[src/rtl/periph_bus.sv]
// periph_bus: memory-mapped I/O register block on the I/O side of the bus.
//
// Purpose:
//   Decodes CPU I/O requests into a small register file that controls
//   output-only pins, samples input-only pins, manages bidirectional GPIO
//   and per-pin edge interrupts, and runs byte-wide SPI transfers through
//   a handshake with a shared SPI engine. The engine is guarded by a watchdog.
//
// Ports:
//   clk, rst          system clock, asynchronous active-high reset
//   start_request     request strobe, held until request_done is seen
//   is_write          1 = write, 0 = read
//   target_address    register byte offset
//   write_value       write data
//   fetched_value     registered read data, zero-extended
//   request_done      request complete; held until start_request drops
//   outputs           output-only pins
//   inputs            input-only pins (asynchronous, synchronised here)
//   io_direction      GPIO direction, 1 = output
//   io_outputs        GPIO output values (PIN_OUT masked by direction)
//   io_inputs         GPIO pad values (asynchronous, synchronised here)
//   spi_start         level request to the SPI engine
//   spi_tx_byte       byte to send
//   spi_done          engine completion
//   spi_rx_byte       received byte, valid with spi_done
//   spi_cs_n          active-low chip selects
//   irq               registered OR of (pending & enable)
module periph_bus #(
    parameter int OUT_PINS    = 4,
    parameter int IN_PINS     = 5,
    parameter int IO_PINS     = 7,
    parameter int NUM_CS      = 4,
    parameter int SPI_TIMEOUT = 1024
) (
    input  logic                clk,
    input  logic                rst,
    input  logic                start_request,
    input  logic                is_write,
    input  logic [7:0]          target_address,
    input  logic [31:0]         write_value,
    output logic [31:0]         fetched_value,
    output logic                request_done,
    output logic [OUT_PINS-1:0] outputs,
    input  logic [IN_PINS-1:0]  inputs,
    output logic [IO_PINS-1:0]  io_direction,
    output logic [IO_PINS-1:0]  io_outputs,
    input  logic [IO_PINS-1:0]  io_inputs,
    output logic                spi_start,
    output logic [7:0]          spi_tx_byte,
    input  logic                spi_done,
    input  logic [7:0]          spi_rx_byte,
    output logic [NUM_CS-1:0]   spi_cs_n,
    output logic                irq
);

    localparam logic [7:0] ADDR_OUT      = 8'h00;
    localparam logic [7:0] ADDR_IN       = 8'h01;
    localparam logic [7:0] ADDR_DIR      = 8'h02;
    localparam logic [7:0] ADDR_PIN_IN   = 8'h03;
    localparam logic [7:0] ADDR_PIN_OUT  = 8'h04;
    localparam logic [7:0] ADDR_SPI_CTRL = 8'h05;
    localparam logic [7:0] ADDR_SPI_TX   = 8'h08;
    localparam logic [7:0] ADDR_SPI_RX   = 8'h0C;
    localparam logic [7:0] ADDR_IRQ_EN   = 8'h18;
    localparam logic [7:0] ADDR_IRQ_EDGE = 8'h19;
    localparam logic [7:0] ADDR_IRQ_PEND = 8'h1A;

    localparam int CNT_W = $clog2(SPI_TIMEOUT);

    typedef enum logic [1:0] {
        S_IDLE,
        S_PEND,
        S_DONE
    } state_t;

    state_t              r_state;
    state_t              w_state_next;

    logic [OUT_PINS-1:0] r_out;
    logic [IO_PINS-1:0]  r_dir;
    logic [IO_PINS-1:0]  r_pin_out;
    logic [7:0]          r_tx;
    logic [7:0]          r_rx;
    logic [IO_PINS-1:0]  r_irq_en;
    logic [IO_PINS-1:0]  r_irq_edge;
    logic [IO_PINS-1:0]  r_irq_pend;
    logic                r_irq;
    logic [NUM_CS-1:0]   r_cs;
    logic                r_spi_done;
    logic                r_spi_err;
    logic [CNT_W-1:0]    r_cnt;
    logic [31:0]         r_fetched;
    logic [IN_PINS-1:0]  r_in_s1, r_in_s2;
    logic [IO_PINS-1:0]  r_io_s1, r_io_s2, r_io_prev;

    logic                w_accept, w_wr, w_rd, w_spi_go, w_busy;
    logic                w_spi_ok, w_timeout;
    logic [NUM_CS-1:0]   w_cs_sel;
    logic                w_cs_onehot;
    logic [31:0]         w_rdata;
    logic [IO_PINS-1:0]  w_edge, w_w1c, w_pend_next;

    // Requests are only taken in IDLE; the access itself happens on that edge.
    assign w_accept    = (r_state == S_IDLE) && start_request;
    assign w_wr        = w_accept && is_write;
    assign w_rd        = w_accept && !is_write;
    assign w_spi_go    = w_wr && (target_address == ADDR_SPI_CTRL) && write_value[0];
    assign w_busy      = (r_state == S_PEND);
    assign w_cs_sel    = write_value[NUM_CS:1];
    assign w_cs_onehot = (w_cs_sel != '0) && ((w_cs_sel & (w_cs_sel - 1'b1)) == '0);

    // Abort (start_request dropped) beats completion; completion beats timeout.
    assign w_spi_ok  = w_busy && start_request && spi_done;
    assign w_timeout = w_busy && start_request && !spi_done &&
                       (r_cnt == CNT_W'(SPI_TIMEOUT - 1));

    always_comb begin
        w_state_next = r_state;
        case (r_state)
            S_IDLE: if (start_request) w_state_next = w_spi_go ? S_PEND : S_DONE;
            S_PEND: begin
                if (!start_request)           w_state_next = S_IDLE;
                else if (w_spi_ok || w_timeout) w_state_next = S_DONE;
            end
            S_DONE: if (!start_request) w_state_next = S_IDLE;
            default: w_state_next = S_IDLE;
        endcase
    end

    always_comb begin
        w_rdata = '0;
        case (target_address)
            ADDR_OUT:      w_rdata[OUT_PINS-1:0] = r_out;
            ADDR_IN:       w_rdata[IN_PINS-1:0]  = r_in_s2;
            ADDR_DIR:      w_rdata[IO_PINS-1:0]  = r_dir;
            ADDR_PIN_IN:   w_rdata[IO_PINS-1:0]  = r_io_s2 & ~r_dir;
            ADDR_PIN_OUT:  w_rdata[IO_PINS-1:0]  = r_pin_out;
            ADDR_SPI_CTRL: w_rdata[2:0]          = {r_spi_err, r_spi_done, w_busy};
            ADDR_SPI_TX:   w_rdata[7:0]          = r_tx;
            ADDR_SPI_RX:   w_rdata[7:0]          = r_rx;
            ADDR_IRQ_EN:   w_rdata[IO_PINS-1:0]  = r_irq_en;
            ADDR_IRQ_EDGE: w_rdata[IO_PINS-1:0]  = r_irq_edge;
            ADDR_IRQ_PEND: w_rdata[IO_PINS-1:0]  = r_irq_pend;
            default:       w_rdata               = '0;
        endcase
    end

    // Per-pin edge detect on synchronised pads; pins driven as outputs never flag.
    genvar gi;
    generate
        for (gi = 0; gi < IO_PINS; gi++) begin : g_edge
            assign w_edge[gi] = ~r_dir[gi] &
                                (r_irq_edge[gi] ? (r_io_prev[gi] & ~r_io_s2[gi])
                                                : (~r_io_prev[gi] & r_io_s2[gi]));
        end
        for (gi = 0; gi < NUM_CS; gi++) begin : g_cs
            assign spi_cs_n[gi] = ~(w_busy & r_cs[gi]);
        end
    endgenerate

    assign w_w1c       = (w_wr && (target_address == ADDR_IRQ_PEND)) ?
                         write_value[IO_PINS-1:0] : '0;
    // A new edge in the clearing cycle keeps the bit set.
    assign w_pend_next = (r_irq_pend & ~w_w1c) | w_edge;

    always_ff @(posedge clk or posedge rst) begin
        if (rst) begin
            r_state    <= S_IDLE;
            r_out      <= '0;
            r_dir      <= '0;
            r_pin_out  <= '0;
            r_tx       <= '0;
            r_rx       <= '0;
            r_irq_en   <= '0;
            r_irq_edge <= '0;
            r_irq_pend <= '0;
            r_irq      <= 1'b0;
            r_cs       <= '0;
            r_spi_done <= 1'b0;
            r_spi_err  <= 1'b0;
            r_cnt      <= '0;
            r_fetched  <= '0;
            r_in_s1    <= '0;
            r_in_s2    <= '0;
            r_io_s1    <= '0;
            r_io_s2    <= '0;
            r_io_prev  <= '0;
        end else begin
            r_state    <= w_state_next;
            r_in_s1    <= inputs;
            r_in_s2    <= r_in_s1;
            r_io_s1    <= io_inputs;
            r_io_s2    <= r_io_s1;
            r_io_prev  <= r_io_s2;
            r_irq_pend <= w_pend_next;
            r_irq      <= |(r_irq_pend & r_irq_en);

            if (w_rd) r_fetched <= w_rdata;

            if (w_wr) begin
                case (target_address)
                    ADDR_OUT:      r_out      <= write_value[OUT_PINS-1:0];
                    ADDR_DIR:      r_dir      <= write_value[IO_PINS-1:0];
                    ADDR_PIN_OUT:  r_pin_out  <= write_value[IO_PINS-1:0];
                    ADDR_SPI_TX:   r_tx       <= write_value[7:0];
                    ADDR_IRQ_EN:   r_irq_en   <= write_value[IO_PINS-1:0];
                    ADDR_IRQ_EDGE: r_irq_edge <= write_value[IO_PINS-1:0];
                    default:       ;
                endcase
            end

            if (w_spi_go) begin
                // Multi-hot or empty selects still transfer, with no CS asserted.
                r_cs       <= w_cs_onehot ? w_cs_sel : '0;
                r_spi_done <= 1'b0;
                r_spi_err  <= 1'b0;
                r_cnt      <= '0;
            end else if (w_busy) begin
                r_cnt <= r_cnt + 1'b1;
            end

            if (w_spi_ok) begin
                r_rx       <= spi_rx_byte;
                r_spi_done <= 1'b1;
            end
            if (w_timeout) r_spi_err <= 1'b1;
        end
    end

    assign fetched_value = r_fetched;
    assign request_done  = (r_state == S_DONE);
    assign outputs       = r_out;
    assign io_direction  = r_dir;
    assign io_outputs    = r_pin_out & r_dir;
    assign spi_start     = w_busy;
    assign spi_tx_byte   = r_tx;
    assign irq           = r_irq;

endmodule

[config.mk]
export PLATFORM = asap7
export DESIGN_NAME = periph_bus
export DESIGN_NICKNAME = d
export VERILOG_FILES = /design/src/rtl/periph_bus.sv
export SDC_FILE = /design/constraint.sdc
export NUM_CORES = 1
export LEC_CHECK = 0
export ABC_AREA = 1
export ABC_CLOCK_PERIOD_IN_PS = 450
export BUFFER_PORTS_ARGS = -buffer_cell BUFx2_ASAP7_75t_R
export CORE_ASPECT_RATIO = 1.1
export CORE_MARGIN = 0.5
export CORE_UTILIZATION = 45
export CORNER = TC
export CTS_BUF_LIST = BUFx16f_ASAP7_75t_R
export DETAILED_ROUTE_END_ITERATION = 8
export PLACE_DENSITY = 0.68
export REMOVE_ABC_BUFFERS = 1
export SYNTH_ARGS = -nofsm -noshare
export SYNTH_HDL_FRONTEND = slang
export SYNTH_SLANG_ARGS = --single-unit
[constraint.sdc]
# times in ps, capacitances in fF
create_clock -name clk -period 450 [get_ports clk]
set_clock_uncertainty 15 [all_clocks]
set_input_delay 67.5 -clock clk [delete_from_list [all_inputs] [get_ports clk]]
set_output_delay 67.5 -clock clk [all_outputs]
set_load 2 [all_outputs]
==> metrics.yaml, run 1 <==
outcome:
  outcome: "finished clean"
global_routing:
  grt_usage_pct: 9.81
  grt_pass1_wl_mm: 2.84
  grt_pass1_vias: 5639
  grt-ovfl-total: 0
  grt_max_degree: 56
critical_path:
  reg2reg_depth: 6
  endpoint_kind: "flop"
  r2r_start: "r_state[0]"
  setup.worst_path.start_class: "flop"
  arrival_ps: 356
  rr_endpoint: "fetched_value[4]"
  cp.required_ps: 471
  crit_type: "reg2reg"
  critPathMaxFanout: 15
  r2r_slack_ps: 116
yosys:
  synthTopCellsByCount: "DFFASRHQNx1, NOR2x1, INVx1, AO21x1, NAND2x1"
  ys_ff_latch: 113
  async_flop_share_pct: 100
  synth-warning-count: 1
  yosysUniqueCellTypes: 36
  postSynthAreaPerCell_sq_um: 0.141
  ys_seq_area_share_pct: 46.4
  synthCells: 656
  synthTopCellsByArea: "DFFASRHQNx1, NOR2x1, INVx1"
  synth_top_area_cell: "DFFASRHQNx1"
  synthFlopType: "DFFASRHQNx1"
  syn_area_sq_um: 92.4
  netlist.area_leader.share_pct: 46.4
  yosys.cell_count.top_type: "DFFASRHQNx1"
job:
  cap_viol_max_count: 0
placement:
  gp_congestion: 0.563
  dp_cells: 943
  post-dp-hpwl_mm: 1.35
  portBuffers: 81
timing:
  hold_viol: 0
  slew_headroom_pct: 43.7
  rsz0062_at_grt: "false"
  post-route-min-period_ps: 334
  max_freq_mhz: 2990
  drv_slew: 0
  hold_slack_ps: 9.89
  finalSetupTns_ps: 0
  final-setup-viol-count: 0
  finalCritPeriodShare_pct: 74.2
  worst_pin_slew_ps: 180
floorplan:
  fp.dieH_um: 16.0
  rows: 55
  io_pins: 130
  core_sq_um: 202
  start_util_pct: 45.7
  die_w_um: 14.7
  die_area_sq_um: 235
power:
  power_density_nw_per_um2: 7450
  cellLeakagePower_nw: 82.1
  power_mw: 0.828
  vdd_drop_max_mv: 3.40
route:
  drcViolationCount: 0
  wirelength_mm: 1.82
  m4WireLength_um: 157
  ant_nets: 0
  dr.pass1.iters: 4
  wl_per_cell_um: 1.84
  m3_length_um: 886
  viasPerCell: 6.25
  drt_iter0_drc: 110
  vias: 6165
  m2Wirelength_um: 714
clock_network:
  cts_root_buf: "BUFx16f"
  clock-sinks: 113
  clk_pin_slew_ps: 10
  cts_tree: "built"
  clkLatencyLatePin_ps: 61
  htreeDepth: 4
  cts_buffers: 17
  max-clock-path-buffers: 2
layout:
  finish.utilization_pct: 55.0
  area_growth_pct: 20.2
  nNetsFinal: 929
  layout-drive-gt1-share_pct: 22.2
  final_cells: 987
  diodes: 0
hold_path:
  hold_path_class: "in2reg"
  min_path_cells: 2
  worstHoldStart: "inputs[4]"
  hold_path_end: "r_in_s1[4]"
[worst max path at each step]
stage,from,cells after the start,endpoint,slack [ps]
floorplan,rst,1,fetched_value[0],65
global placement,target_address[5],7,r_pin_out[1],102
detailed placement,target_address[5],7,r_pin_out[1],100
finish,r_state[0],6,fetched_value[4],116
global route,r_state[0],6,fetched_value[4],107
CTS,r_state[0],6,fetched_value[4],117
[cell type report]
cell class	count	area, sq um
Timing Repair Buffer	96	7.10
Sequential cell	113	42.8
Inverter	110	5.06
Tie cell	137	5.99
Fill cell	1146	91.0
Clock inverter	15	0.802
Clock buffer	17	5.45
Tap cell	110	3.21
Multi-Input combinational cell	389	40.6
[critical path, cell delays in order, from the launching register on]
cell and delay [ps]:
DFFASRHQNx1 88, AND3x4 44, NAND2x1 72, INVx1 36
OAI21x1 17, NOR3x1 19, AOI21x1 15
[state kept, by name (all words and copies together), names as in the netlist]
| register | count |
|---|---|
| fetched_value | 8 |
| r_pin_out | 7 |
| io_direction | 7 |
| r_in_s2 | 5 |
| outputs | 4 |
| r_in_s1 | 5 |
| r_cnt | 10 |
| r_irq_pend | 7 |
| r_io_s1 | 7 |
| r_rx | 8 |
| r_io_s2 | 7 |
| r_io_prev | 7 |
| r_state | 2 |
| r_spi_done | 1 |
| r_spi_err | 1 |
| spi_tx_byte | 8 |
| r_irq_edge | 7 |
| r_irq_en | 7 |
| r_cs | 4 |
| irq | 1 |
[cells in the final DEF, fill, tap and decap left out, types with 2 or more instances in the layout]
cell,instances
DFFASRHQNx1,113
TIEHIx1,113
NOR2x1,109
INVx1,108
BUFx2,93
AO21x1,50
NAND2x1,47
TIELOx1,24
AOI21x1,21
NOR3x1,21
NAND3x1,18
BUFx16f,17
NOR2x2,15
OR3x1,14
AND2x2,13
OAI21x1,12
AO21x2,11
AND3x1,11
OA21x2,11
INVx2,10
NAND2x2,9
OR4x1,7
OAI22x1,6
AND4x1,5
INVx3,4
INVx4,3
AND3x4,2
AO22x1,2
BUFx3,2
[routing by layer]
metal / vias to the layer above / share of wire (%) / global-route usage (%)
M3: 340 / 49 / 18.9
M1: 2320 / - / -
M6: 0 / 0 / 0
M5: 0 / 3.2 / 3.24
M2: 3426 / 39 / 24.1
M4: 79 / 8.6 / 2.29
M7: - / 0 / 0
[metrics by stage]
| step | area (sq um) | setup slack, ps |
|---|---|---|
| finish | 111 | 116 |
| global route | 111 | 107 |
| CTS | 111 | 117 |
| detailed placement | 104 | 100 |
| global placement | 104 | 102 |
| floorplan | 94.5 | 65.4 |
[where the power goes]
group	internal [mW]	switching (mW)	total (mW)
clock network	0.264	0.140	0.403
logic	0.0571	0.0816	0.139
registers	0.269	0.0164	0.286
[kinds of logic (layout without fill, tap and decap cells)]
logic type             count (synthesis)  count (layout)  synth area share [%]
AND/OR/NAND/NOR                      273             273                  30.9
buffers and inverters                152             238                  9.56
AO/OA/AOI/OAI                        115             115                  12.9
flip-flops                           113             113                  46.4
other                                  2             137                0.0947
XOR/XNOR                               1               1                 0.174
[repair_timing]
item	4_1_cts	5_1_grt
setup buffers	0	0
hold endpoints to repair	12	0
resized for setup	0	0
hold buffers	12	0
Note: power is estimated with default switching activity, not from simulation.
==> run 2, diff against run 1 <==
--- a/config.mk
+++ b/config.mk
@@ -5,8 +5,8 @@
 export SDC_FILE = /design/constraint.sdc
 export NUM_CORES = 1
 export LEC_CHECK = 0
-export ABC_AREA = 1
-export ABC_CLOCK_PERIOD_IN_PS = 450
+export ABC_AREA = 0
+export ABC_CLOCK_PERIOD_IN_PS = 299
 export BUFFER_PORTS_ARGS = -buffer_cell BUFx2_ASAP7_75t_R
 export CORE_ASPECT_RATIO = 1.1
 export CORE_MARGIN = 0.5
@@ -14,7 +14,7 @@
 export CORNER = TC
 export CTS_BUF_LIST = BUFx16f_ASAP7_75t_R
 export DETAILED_ROUTE_END_ITERATION = 8
-export PLACE_DENSITY = 0.68
+export PLACE_DENSITY = 0.71
 export REMOVE_ABC_BUFFERS = 1
 export SYNTH_ARGS = -nofsm -noshare
 export SYNTH_HDL_FRONTEND = slang
==> constraint.sdc (replaced) <==
# times in ps, capacitances in fF
create_clock -name clk -period 299 [get_ports clk]
set_clock_uncertainty 15 [all_clocks]
set_input_delay 44.85 -clock clk [delete_from_list [all_inputs] [get_ports clk]]
set_output_delay 44.85 -clock clk [all_outputs]
set_load 2 [all_outputs]
==> run 2 against run 1 <==
Compared with the run above:
- total power is 36% higher
- final area is 5.4% lower
- die area is 11% lower
- cell count is 6.8% lower
- clock power is 54% higher
- synthesized cell count is 17% lower
- global-route usage is 1.2 points higher
- hold slack worse by 7.1 ps
- register-to-register slack worse by 110 ps
- maximum frequency is 15% higher
- highest routed layer unchanged
==> metrics.yaml, run 2 <==
outcome:
  outcome: "finished clean"
layout:
  largest_reg_flops: 10  # unchanged
  n_fill_cell: 908  # -21%
  area_growth_pct: 28.8
  layout-drive-gt1-share_pct: 36.0  # +14 points
  final_common_cell: "BUFx2"
  diodes: 0  # unchanged
  final_cells: 920  # -6.8%
  regMostFlops: "r_cnt"
  nNetsFinal: 868  # -6.6%
  final_cell_mix: "BUFx2, DFFASRHQNx1, TIEHIx1, INVx1, NAND2x1"
route:
  wl_per_cell_um: 1.97  # +7.2%
  m3_length_um: 955  # +7.8%
  drt_iter0_drc: 133  # +21%
  drcViolationCount: 0  # unchanged
  wirelength_mm: 1.82  # -0.11%
  dr.pass1.iters: 4  # unchanged
  m2Wirelength_um: 612  # -14%
  viasPerCell: 6.64  # +6.3%
  ant_nets: 0  # unchanged
  vias: 6106  # -0.96%
  m4WireLength_um: 173  # +10%
timing:
  worst_pin_slew_ps: 132  # -48.4 ps
  finalCritPeriodShare_pct: 97.4  # +23 points
  hold_viol: 0  # unchanged
  max_freq_mhz: 3430  # +15%
  final-setup-viol-count: 0  # unchanged
  post-route-min-period_ps: 291  # -42.7 ps
  rsz0062_at_grt: "false"
  slew_headroom_pct: 58.8  # +15 points
  drv_slew: 0  # unchanged
critical_path:
  rr_endpoint: "r_cnt[7]"
  cp_top_family: "simple AND/OR/NAND/NOR gates"
  crit_chain: "BUFx6f -> OR5x1 -> OR3x1 -> XOR2x2 -> AND2x2"
  setup.worst_path.start_class: "flop"
  slowest_delay_ps: 64  # -24 ps
  cp.required_ps: 324  # -148 ps
  crit_type: "reg2reg"
  slowest_stage: "DFFASRHQNx1"
  crit_buf_inv: 1  # unchanged
  endpoint_kind: "flop"
  reg2reg_depth: 5  # -1
  critPathMaxFanout: 11  # -4
  r2r_slack_ps: 8  # -108 ps
  arrival_ps: 316  # -39 ps
  r2r_start: "r_state[0]"
yosys:
  yosysUniqueCellTypes: 35  # -2.8%
  synthTopCellsByCount: "DFFASRHQNx1, INVx1, NAND2x1, OA21x2, BUFx2"
  ys_seq_area_share_pct: 52.5  # +6.1 points
  synthCells: 544  # -17%
  ys_ff_latch: 113  # unchanged
  yosys.cell_count.top_type: "DFFASRHQNx1"
  postSynthAreaPerCell_sq_um: 0.150  # +6.5%
  synth_top_area_cell: "DFFASRHQNx1"
  synthTopCellsByArea: "DFFASRHQNx1, NAND2x1, OA21x2"
  synth-warning-count: 1  # unchanged
  synthFlopType: "DFFASRHQNx1"
  async_flop_share_pct: 100  # unchanged
  syn_area_sq_um: 81.6  # -12%
  netlist.area_leader.share_pct: 52.5  # +6.1 points
placement:
  portBuffers: 81  # unchanged
  dp_cells: 853  # -9.5%
  gp_congestion: 0.580  # +3.1%
  post-dp-hpwl_mm: 1.34  # -0.44%
job:
  cap_viol_max_count: 0  # unchanged
power:
  vdd_drop_max_mv: 4.63  # +36%
  cellLeakagePower_nw: 89.1  # +8.5%
  power_mw: 1.12  # +36%
  power_density_nw_per_um2: 10700  # +43%
floorplan:
  die_area_sq_um: 209  # -11%
  start_util_pct: 45.4  # -0.31 points
  die_w_um: 13.8  # -5.6%
  io_pins: 130  # unchanged
  rows: 52  # -5.5%
  fp.dieH_um: 15.1  # -5.7%
  core_sq_um: 180  # -11%
hold_path:
  min_path_cells: 2  # unchanged
  worstHoldStart: "write_value[6]"
  hold_path_end: "spi_tx_byte[6]"
  hold_path_class: "in2reg"
clock_network:
  cts_tree: "built"
  cts_buffers: 17  # unchanged
  htreeDepth: 4  # unchanged
  max-clock-path-buffers: 2  # unchanged
  clk_pin_slew_ps: 11  # about the same
  clock-sinks: 113  # unchanged
  clkLatencyLatePin_ps: 63  # about the same
  cts_root_buf: "BUFx16f"
global_routing:
  grt_pass1_vias: 5725  # +1.5%
  grt-ovfl-total: 0  # unchanged
  grt_pass1_wl_mm: 2.86  # +0.85%
  grt_usage_pct: 11.0  # +1.2 points
  grt_max_degree: 41  # -27%
run 2: cell types whose count changed after synthesis, moves of 19 or more:
cell	previous run	this run
NOR3x1	21	2
AO21x1	50	27
OA21x2	11	50
NOR2x1	109	19
INVx1	101	67
run 2: what timing repair did:
action / 4_1_cts / 5_1_grt
hold endpoints to repair: 41 / 0
endpoints found under the setup margin: 0 / 6
setup buffers: 0 / 0
resized for setup: 0 / 2
hold buffers: 35 / 0
run 2: kinds of logic after synthesis:
kind of cell	count (synthesis)	synth area share, %
xor+xnor	4	0.786
flops	113	52.5
other cells	2	0.107
compound gates	119	16.2
simple gates	189	21.4
buf+inv	117	9.01
run 2: worst max-delay path by stage:
stage	slack (ps)	endpoint	depth (start not counted)	start
after floorplan	-63	fetched_value[0]	1	rst
after global placement	-25	spi_tx_byte[5]	7	target_address[7]
after detailed placement	-26	spi_tx_byte[0]	7	target_address[7]
after CTS	4	r_cnt[7]	5	r_cnt[2]
after global routing	0.06	spi_cs_n[2]	4	r_state[1]
final	8	r_cnt[7]	5	r_state[0]
run 2: metal layers:
metal / global-route usage, % / vias up / part of all wire, %
M6: 0 / 0 / 0
M7: 0 / - / 0
M1: - / 2188 / -
M2: 23.8 / 3370 / 34
M3: 23.1 / 447 / 53
M5: 3.92 / 0 / 4.1
M4: 2.97 / 101 / 9.5
run 2: area by class of cell:
cell class                      count  area [sq um]  area share, %
Clock inverter                     15         0.977          0.929
Multi-Input combinational cell    312          31.3           29.8
Clock buffer                       17          5.45           5.19
Tie cell                          137          5.99           5.70
Inverter                           67          2.96           2.82
Sequential cell                   113          42.8           40.8
Timing Repair Buffer              155          12.5           11.9
Tap cell                          104          3.03           2.89
run 2: stage by stage:
step	cell area (sq um)	hold WS [ps]	util, %	TNS (ps)	setup WS, ps
after global placement	96.0	31.7	53.4	-376	-25.4
after global routing	105	0.132	58.5	0	0.0588
after detailed placement	96.0	32.0	53.4	-382	-26.1
after CTS	105	1.85	58.4	0	3.51
final	105	2.82	58.5	0	7.66
after floorplan	83.1	19.5	-	-7163	-62.9
run 2: power breakdown:
group / internal (mW) / switching, mW / leakage (nW)
combinational: 0.0418 / 0.0611 / 57.9
sequential: 0.385 / 0.0130 / 21.6
clock: 0.401 / 0.221 / 9.64
==> run 3, diff against run 2 <==
--- a/config.mk
+++ b/config.mk
@@ -8,7 +8,7 @@
 export ABC_AREA = 0
 export ABC_CLOCK_PERIOD_IN_PS = 299
 export BUFFER_PORTS_ARGS = -buffer_cell BUFx2_ASAP7_75t_R
-export CORE_ASPECT_RATIO = 1.1
+export CORE_ASPECT_RATIO = 1.4
 export CORE_MARGIN = 0.5
 export CORE_UTILIZATION = 45
 export CORNER = TC
==> run 3 against run 2 <==
Compared with the run above:
- critical path depth is the same
- setup slack lost 1.4 ps
- register-to-register slack is essentially flat
- total power shrank 1.6%
- wire length shrank 0.88%
- clock power shrank 3%
- via count shrank 1.4%
- die area grew 0.17%
- critical endpoint unchanged
==> metrics.yaml, run 3 (synthesis gave the netlist of run 2 again) <==
outcome:
  outcome: "finished clean"
route:
  drt_iter0_drc: 110  # -17%
  viasPerCell: 6.46  # -2.7%
  dr.pass1.iters: 4  # unchanged
  drcViolationCount: 0  # unchanged
  wl_per_cell_um: 1.93  # -2.2%
  wirelength_mm: 1.80  # -0.88%
  vias: 6021  # -1.4%
  ant_nets: 0  # unchanged
critical_path:
  reg2reg_depth: 5  # unchanged
  rr_endpoint: "r_cnt[7]"
  endpoint_kind: "flop"
  critPathMaxFanout: 5  # -6
  arrival_ps: 316  # about the same
  crit_type: "reg2reg"
  setup.worst_path.start_class: "flop"
  r2r_slack_ps: 6  # about the same
  r2r_start: "r_cnt[0]"
  cp.required_ps: 323  # about the same
layout:
  nNetsFinal: 869  # +0.12%
  final_cell_mix: "BUFx2, DFFASRHQNx1, TIEHIx1, INVx1, NAND2x1"
  diodes: 0  # unchanged
  final_common_cell: "BUFx2"
  area_growth_pct: 29.0
  largest_reg_flops: 10  # unchanged
  final_cells: 932  # +1.3%
  layout-drive-gt1-share_pct: 35.7  # -0.37 points
  n_fill_cell: 965  # +6.3%
  finish.utilization_pct: 59.3  # +0.77 points
  regMostFlops: "r_cnt"
clock_network:
  cts_tree: "built"
  clk_pin_slew_ps: 11  # about the same
  cts_setup_buffers: 0  # unchanged
  cts_root_buf: "BUFx16f"
  clkLatencyLatePin_ps: 60  # -3 ps
  cts_resized: 0  # unchanged
  cts_buffers: 17  # unchanged
  htreeDepth: 4  # unchanged
  max-clock-path-buffers: 2  # unchanged
  clock-sinks: 113  # unchanged
floorplan:
  die_area_sq_um: 210  # +0.17%
  start_util_pct: 45.9  # +0.54 points
  fp.dieH_um: 16.9  # +12%
  rows: 58  # +12%
  die_w_um: 12.4  # -11%
  io_pins: 130  # unchanged
  core_sq_um: 178  # -1.2%
placement:
  portBuffers: 81  # unchanged
  gp_congestion: 0.582  # +0.38%
  post-dp-hpwl_mm: 1.34  # about the same
  dp_cells: 866  # +1.5%
hold_path:
  min_path_cells: 2  # unchanged
  hold_path_end: "io_direction[6]"
  hold_path_class: "in2reg"
  worstHoldStart: "write_value[6]"
global_routing:
  grt_usage_pct: 10.8  # -0.15 points
  grt_pass1_wl_mm: 2.80  # -2.1%
  grt_pass1_vias: 5847  # +2.1%
  grt_max_degree: 46  # +12%
  grt-ovfl-total: 0  # unchanged
timing:
  finalCritPeriodShare_pct: 97.9  # +0.46 points
  final-setup-viol-count: 0  # unchanged
  hold_viol: 0  # unchanged
  drv_slew: 0  # unchanged
  slew_headroom_pct: 58.2  # -0.62 points
  post-route-min-period_ps: 293  # +1.37 ps
  worst_pin_slew_ps: 134  # +1.97 ps
  finalSetupTns_ps: 0  # unchanged
  rsz0062_at_grt: "false"
  max_freq_mhz: 3420  # -0.47%
power:
  switchingPower_mw: 0.281  # -4.6%
  cellLeakagePower_nw: 88.6  # -0.57%
  seqPwrFrac_pct: 36.0  # +0.6 points
  p_int_mw: 0.824  # -0.47%
  power_density_nw_per_um2: 10500  # -1.7%
  p_comb_share_pct: 9.4  # +0.2 points
  swShare_pct: 25.5  # -0.81 points
  p_clk_share_pct: 54.6  # -0.8 points
  power_mw: 1.11  # -1.6%
  vdd_drop_max_mv: 4.54  # -2.0%
job:
  cap_viol_max_count: 0  # unchanged
-- run 3: critical path, stage by stage (launching register included) --
cell and delay, ps:
DFFASRHQNx1 61, OR3x1 38, OR5x1 55, OR3x1 44, XOR2x2 38, AND2x2 19
-- run 3: repair_timing --
item / in CTS / in global routing
hold endpoints to repair: 55 / 0
setup endpoints to repair: 0 / 1
hold buffers: 35 / 0
-- run 3: worst max path at each step --
stage	start	end	slack (ps)	cells after the start
5_1_grt	r_cnt[0]	r_cnt[7]	1	5
6_report	r_cnt[0]	r_cnt[7]	6	5
2_1_floorplan	rst	fetched_value[0]	-63	1
3_5_place_dp	target_address[6]	fetched_value[3]	-25	7
4_1_cts	r_cnt[2]	r_cnt[7]	0.2	5
3_3_place_gp	target_address[7]	fetched_value[0]	-24	7
-- run 3: cell type report --
type | count | area (sq um) | share of cell area [%]
Clock buffer | 17 | 5.45 | 5.18
Clock inverter | 14 | 0.773 | 0.734
Inverter | 67 | 2.96 | 2.81
Multi-Input combinational cell | 312 | 31.3 | 29.8
Sequential cell | 113 | 42.8 | 40.7
Tap cell | 116 | 3.38 | 3.21
Tie cell | 137 | 5.99 | 5.69
Timing Repair Buffer | 156 | 12.5 | 11.9
-- run 3: power by group through the flow --
stage | clock network [mW] | logic [mW] | registers [mW]
detailed placement | 0 | 0.0949 | 0.404
global route | 0.622 | 0.109 | 0.399
floorplan | 0 | 0.0583 | 0.404
global placement | 0 | 0.0937 | 0.404
CTS | 0.609 | 0.103 | 0.398
finish | 0.604 | 0.104 | 0.398
-- run 3: per-layer routing --
layer	part of all wire [%]	up-vias	wire [um]	track usage [%]
M1	-	2189	-	-
M2	33	3324	598	22.9
M3	54	412	973	23.8
M4	8.3	96	150	2.51
M5	4.2	0	76	3.81
M6	0	0	0	0
M7	0	-	0	0
-- run 3: through the flow --
step	worst slack, ps	cell area [sq um]	hold slack, ps
final	6.29	105	5.85
after global routing	1.38	105	4.28
after CTS	0.151	105	4.85
after detailed placement	-24.7	96.5	32.0
after global placement	-23.6	96.5	32.0
after floorplan	-62.9	83.1	19.5
